**src/rtl/minuart_tx.sv**
```systemverilog
// rtl/minuart_tx.sv - minuart serial transmitter: start, 8 data LSB-first, optional even parity, stop bits
// Optional parity bit compiled in with `define MINUART_TX_PARITY_EN.
module minuart_tx #(
  parameter int TICKS_PER_BIT = 16,
  parameter int STOP_BITS     = 1
) (
  input  logic       line_clock,
  input  logic       reset,
  input  logic       enable,
  input  logic [7:0] fifo_data,
  input  logic       fifo_empty,
  output logic       fifo_pop,
  output logic       tx_pin,
  output logic       busy
);

  localparam int TW = $clog2(TICKS_PER_BIT);
  localparam logic [TW-1:0] TICK_LAST = TW'(TICKS_PER_BIT - 1);
  localparam logic STOP_LAST = 1'(STOP_BITS - 1);

`ifdef MINUART_TX_PARITY_EN
  typedef enum logic [2:0] {IDLE, START, DATA, PARITY, STOP} state_t;
`else
  typedef enum logic [1:0] {IDLE, START, DATA, STOP} state_t;
`endif

  state_t          state, state_n;
  logic [TW-1:0]   tick, tick_n;
  logic [2:0]      bit_idx, bit_n;
  logic            stop_idx, stop_n;
  logic [7:0]      shreg, shreg_n;
  logic            load;
  logic            tx_n, pop_n, busy_n;
  logic            tick_last, launch;
`ifdef MINUART_TX_PARITY_EN
  logic            par_bit, par_n;
`endif

  assign tick_last = (tick == TICK_LAST);
  assign launch    = enable && !fifo_empty;

  always_ff @(posedge line_clock or negedge reset) begin
    if (!reset) begin
      state    <= IDLE;
      tick     <= '0;
      bit_idx  <= '0;
      stop_idx <= 1'b0;
      shreg    <= '0;
      tx_pin   <= 1'b1;
      fifo_pop <= 1'b0;
      busy     <= 1'b0;
`ifdef MINUART_TX_PARITY_EN
      par_bit  <= 1'b0;
`endif
    end else begin
      state    <= state_n;
      tick     <= tick_n;
      bit_idx  <= bit_n;
      stop_idx <= stop_n;
      shreg    <= shreg_n;
      tx_pin   <= tx_n;
      fifo_pop <= pop_n;
      busy     <= busy_n;
`ifdef MINUART_TX_PARITY_EN
      par_bit  <= par_n;
`endif
    end
  end

  always_comb begin
    state_n = state;
    tick_n  = tick;
    bit_n   = bit_idx;
    stop_n  = stop_idx;
    shreg_n = shreg;
    load    = 1'b0;
`ifdef MINUART_TX_PARITY_EN
    par_n   = par_bit;
`endif
    if (state != IDLE) tick_n = tick_last ? '0 : tick + 1'b1;
    case (state)
      IDLE:  if (launch) load = 1'b1;
      START: if (tick_last) begin
        state_n = DATA;
        bit_n   = '0;
      end
      DATA: if (tick_last) begin
        shreg_n = {1'b0, shreg[7:1]};
        if (bit_idx == 3'd7) begin
`ifdef MINUART_TX_PARITY_EN
          state_n = PARITY;
`else
          state_n = STOP;
`endif
          stop_n = 1'b0;
        end else begin
          bit_n = bit_idx + 3'd1;
        end
      end
`ifdef MINUART_TX_PARITY_EN
      PARITY: if (tick_last) begin
        state_n = STOP;
        stop_n  = 1'b0;
      end
`endif
      STOP: if (tick_last) begin
        if (stop_idx == STOP_LAST) begin
          // back-to-back frames relaunch on the last stop tick with no idle gap
          if (launch) load = 1'b1;
          else        state_n = IDLE;
        end else begin
          stop_n = stop_idx + 1'b1;
        end
      end
      default: state_n = IDLE;
    endcase
    if (load) begin
      state_n = START;
      tick_n  = '0;
      bit_n   = '0;
      stop_n  = 1'b0;
      shreg_n = fifo_data;
`ifdef MINUART_TX_PARITY_EN
      par_n   = ^fifo_data;
`endif
    end
  end

  // outputs are registered from the next-state view so tx_pin only moves on tick wraps
  always_comb begin
    pop_n  = load;
    busy_n = (state_n != IDLE);
    case (state_n)
      START:  tx_n = 1'b0;
      DATA:   tx_n = shreg_n[0];
`ifdef MINUART_TX_PARITY_EN
      PARITY: tx_n = par_bit;
`endif
      default: tx_n = 1'b1;
    endcase
  end

endmodule

```
**config.mk**
```make
export PLATFORM = asap7
export DESIGN_NAME = minuart_tx
export DESIGN_NICKNAME = d
export VERILOG_FILES = /design/src/rtl/minuart_tx.sv
export SDC_FILE = /design/constraint.sdc
export NUM_CORES = 1
export LEC_CHECK = 0
export ABC_AREA = 1
export BUFFER_PORTS_ARGS = -buffer_cell BUFx4_ASAP7_75t_R
export CORE_ASPECT_RATIO = 1.1
export CORE_MARGIN = 1
export CORE_UTILIZATION = 33
export CORNER = BC
export DETAILED_ROUTE_END_ITERATION = 6
export MAX_ROUTING_LAYER = M5
export PLACE_DENSITY = 0.53
export RECOVER_POWER = 25
export SLEW_MARGIN = 20
export SYNTH_ARGS = -nofsm -noshare
export SYNTH_HDL_FRONTEND = slang
export SYNTH_SLANG_ARGS = --single-unit
```
**constraint.sdc**
```tcl
# times in ps, capacitances in fF
create_clock -name line_clock -period 170 [get_ports line_clock]
set_input_delay 25.5 -clock line_clock [delete_from_list [all_inputs] [get_ports line_clock]]
set_output_delay 25.5 -clock line_clock [all_outputs]
set_load 5 [all_outputs]
```
==> qor.tcl <==
set qor(timing.hold.worst.start) {fifo_data[4]}
set qor(hpwlAfterDp_um) 236.9
set qor(gr-total-overflow) 0
set qor(area_delta_synth_final_pct) 39.33
set qor(r2r_setup_slack_ps) -8
set qor(share_of_synthesized_area_occupied_by_flip_flops_and_latches_pct) 45.65
set qor(clock_tree.htree_level_count) 1
set qor(rsz0062_at_grt) {true}
set qor(layout-drive-gt1-share_pct) 36.72
set qor(achievable-frequency_mhz) 5619
set qor(drc) 0
set qor(dr.pass1.iters) 2
set qor(timing.critical_path.cells) {INVx2 -> NAND2x2 -> OAI21x1 -> NAND2x2 -> BUFx3 -> NAND2x1 -> OAI21x1 -> OAI21x1 -> NAND2x1}
set qor(detailroute.via_count) 1176
set qor(synth_top_cells_by_area) {DFFASRHQNx1_ASAP7_75t_R (46%), OAI21x1_ASAP7_75t_R (11%), INVx1_ASAP7_75t_R (5.8%)}
set qor(synth_top_cell_area_share_pct) 45.65
set qor(die_height_um) 9.439
set qor(power.leakage_nw) 12.11
set qor(io-pin-count) 15
set qor(path_buf_inv) 2
set qor(cp.arrival_ps) 200
set qor(worst_ep_required_ps) 192
set qor(power.density_nw_per_um2) 46060
set qor(nFillCells) 243
set qor(crit_top_cell) {OAI21x1_ASAP7_75t_R}
set qor(vias_in_the_first_global_route) 1163
set qor(grt_pass1_wl_um) 512
set qor(skew_pair_late_insertion_delay_ps) 35
set qor(placed_cells_incl_taps) 222
set qor(max_cap_violations) 0
set qor(cpLargestDelayFamily) {flip-flops}
set qor(reg2reg_depth) 9
set qor(finalHoldViolations) 0
set qor(maxSlewViolCount) 0
set qor(tritoncts) {built}
set qor(instances_no_fill) 231
set qor(critPathLaunch) {tick[0]}
set qor(hold_ep) {shreg[4]}
set qor(diodes) 0
set qor(synth_seq_cells) 20
set qor(detail_route.vias_per_cell) 5.091
set qor(port_buffers) 14
set qor(netlist_instances) 115
set qor(ant_nets) 0
set qor(regToRegStartpoint) {tick[0]}
set qor(finalSetupViolCount) 10
set qor(crit_path_max_fanout) 4
set qor(hold_depth) 3
set qor(critical_path.startpoint_type) {flop}
set qor(routed_wire_length_per_instance_um) 1.294
set qor(worst-slew-pin-transition_ps) 66.57
set qor(final.setup.tns_ps) -31.34
set qor(die_area_um2) 82.71
set qor(core_area_um2) 48.81
set qor(grt_max_degree) 21
set qor(status) {complete, but fails checks}
set qor(critPathCaptureType) {flop}
set qor(fin_ws_ps) -7.967
set qor(fp-row-count) 27
set qor(timing.critical_path.slowest_cell_delay_ps) 53
set qor(routability_congestion) 0.5230
set qor(net_count_reported_at_finish) 190
set qor(routed_wirelength_um) 299
set qor(critical-path-slowest-cell) {DFFASRHQNx1_ASAP7_75t_R}
set qor(timing.rr.end) {tx_pin}
set qor(clock_skew_ps) 3.013
set qor(netlist_area_um2) 16.61
set qor(cts-root-to-sink-buffers) 2
set qor(layout_worst_path_cycle_share_pct) 104.7
set qor(initial_utilization_pct) 34.02
set qor(grt_util_all_layers_pct) 6.419
set qor(violations) {setup timing}
set qor(synth.yosys.warnings) 1
set qor(post-layout-total-power_w) 0.001066
set qor(yosys.area.top_type) {DFFASRHQNx1_ASAP7_75t_R}
set qor(postSynthAreaPerCell_um2) 0.1444
set qor(first_iter_violations) 35
set qor(holdCritPathClass) {input port to flop}
set qor(critPathKind) {flop to flop}
set qor(slew_headroom_pct) 79.20
set qor(vdd_drop_max_uv) 6130
set qor(die-width_um) 8.763
set qor(synth.distinct_cells) 24
set qor(clk_pin_slew_ps) 27
set qor(clkSinkCount) 20
set qor(ctsRootBufferMaster) {BUFx2_ASAP7_75t_R}
set qor(cts-buffers-inserted) 3
set qor(timing.final.crit_period_ps) 178.0
logic make-up (layout without fill, tap and decap cells):
| family | after synthesis | count (layout) | synth area share [%] |
|---|---|---|---|
| other | 1 | 20 | 0.2634 |
| XOR/XNOR | 2 | 2 | 2.019 |
| AO/OA/AOI/OAI | 34 | 34 | 24.14 |
| AND/OR/NAND/NOR | 29 | 29 | 18.61 |
| buffers and inverters | 29 | 72 | 9.306 |
| flip-flops | 20 | 20 | 45.65 |
cell type report:
class                   instances  area [um^2]  area share [%]
clock buffers                   4       0.3937           1.701
well taps                      54        1.575           6.805
inverters                      27        1.341           5.797
repair buffers                 41        3.922           16.95
tie cells                      20       0.8748           3.781
flip-flops and latches         20        7.582           32.77
multi-input cells              65        7.450           32.20
worst max path at each step:
| stage | to | slack (ps) | cells past startpoint |
|---|---|---|---|
| final | tx_pin | -8 | 9 |
| after global routing | tx_pin | -14 | 9 |
| after CTS | tx_pin | -6 | 8 |
| after detailed placement | bit_idx[2] | -12 | 7 |
| after global placement | bit_idx[0] | -9 | 7 |
| after floorplan | shreg[7] | -12 | 7 |
tightest hold or removal path: cells and delay by family:
kind | cells | cell delay (ps)
compound gates | 2 | 12
buf+inv | 1 | 16
cell usage in the layout, fill, tap and decap left out, types with 2 or more instances in the layout:
cell,instances
AO21x1_ASAP7_75t_R,4
AOI21x1_ASAP7_75t_R,3
AOI22x1_ASAP7_75t_R,6
BUFx2_ASAP7_75t_R,5
BUFx3_ASAP7_75t_R,25
BUFx4_ASAP7_75t_R,13
DFFASRHQNx1_ASAP7_75t_R,20
INVx1_ASAP7_75t_R,20
INVx2_ASAP7_75t_R,6
NAND2x1_ASAP7_75t_R,10
NAND2x2_ASAP7_75t_R,4
NOR2x1_ASAP7_75t_R,9
NOR2x2_ASAP7_75t_R,3
OA21x2_ASAP7_75t_R,2
OAI21x1_ASAP7_75t_R,15
TIEHIx1_ASAP7_75t_R,20
per-layer routing:
layer,up-vias,GRT usage [%],wire length [um]
M1,462,-,-
M2,658,9.588,107
M3,43,10.78,161
M4,13,1.687,18
M5,0,1.838,11
M6,0,-,0
M7,-,-,0
state kept, by name (all words and copies together) (netlist names):
register / count
tx_pin: 1
fifo_pop: 1
tick: 4
bit_idx: 3
shreg: 8
state: 2
busy: 1
report_power, final:
group          leakage [nW]  internal (W)  total, W  switching, W
Sequential             2.27      0.000290  0.000354     0.0000649
Combinational          9.55      0.000281  0.000603      0.000322
Clock                 0.283     0.0000505  0.000108     0.0000574
synthesized netlist by cell type (all sizes together):
| library cell | instances |
|---|---|
| AOI21 | 3 |
| NAND3 | 1 |
| AOI22 | 6 |
| INV | 27 |
| OA21 | 2 |
| AO32 | 1 |
| XNOR2 | 1 |
| OAI21 | 15 |
| AO21 | 5 |
| XOR2 | 1 |
| TIEHI | 1 |
| BUF | 2 |
| AO22 | 2 |
| NAND2 | 14 |
| AND2 | 1 |
| NOR3 | 1 |
| DFFASRHQN | 20 |
| NOR2 | 12 |
stage by stage:
| stage | area, um^2 | hold slack, ps | worst slack, ps | utilization (%) |
|---|---|---|---|---|
| 6_report | 23.14 | 3.436 | -7.967 | 47.40 |
| 3_5_place_dp | 22.21 | 34.02 | -12.22 | 45.49 |
| 4_1_cts | 22.99 | 3.100 | -6.011 | 47.10 |
| 3_3_place_gp | 22.21 | 34.63 | -9.019 | 45.49 |
| 2_1_floorplan | 17.51 | -0.2917 | -12.15 | - |
| 5_1_grt | 23.14 | 1.503 | -13.74 | 47.40 |
what timing repair did:
item                       4_1_cts  5_1_grt
setup endpoints to repair       13       15
pin swaps                        6        1
hold buffers                     1        0
setup buffers                    2        2
resized for setup                3        0
hold endpoints to repair        20        0
No activity file was read; power rests on OpenSTA's default activity.
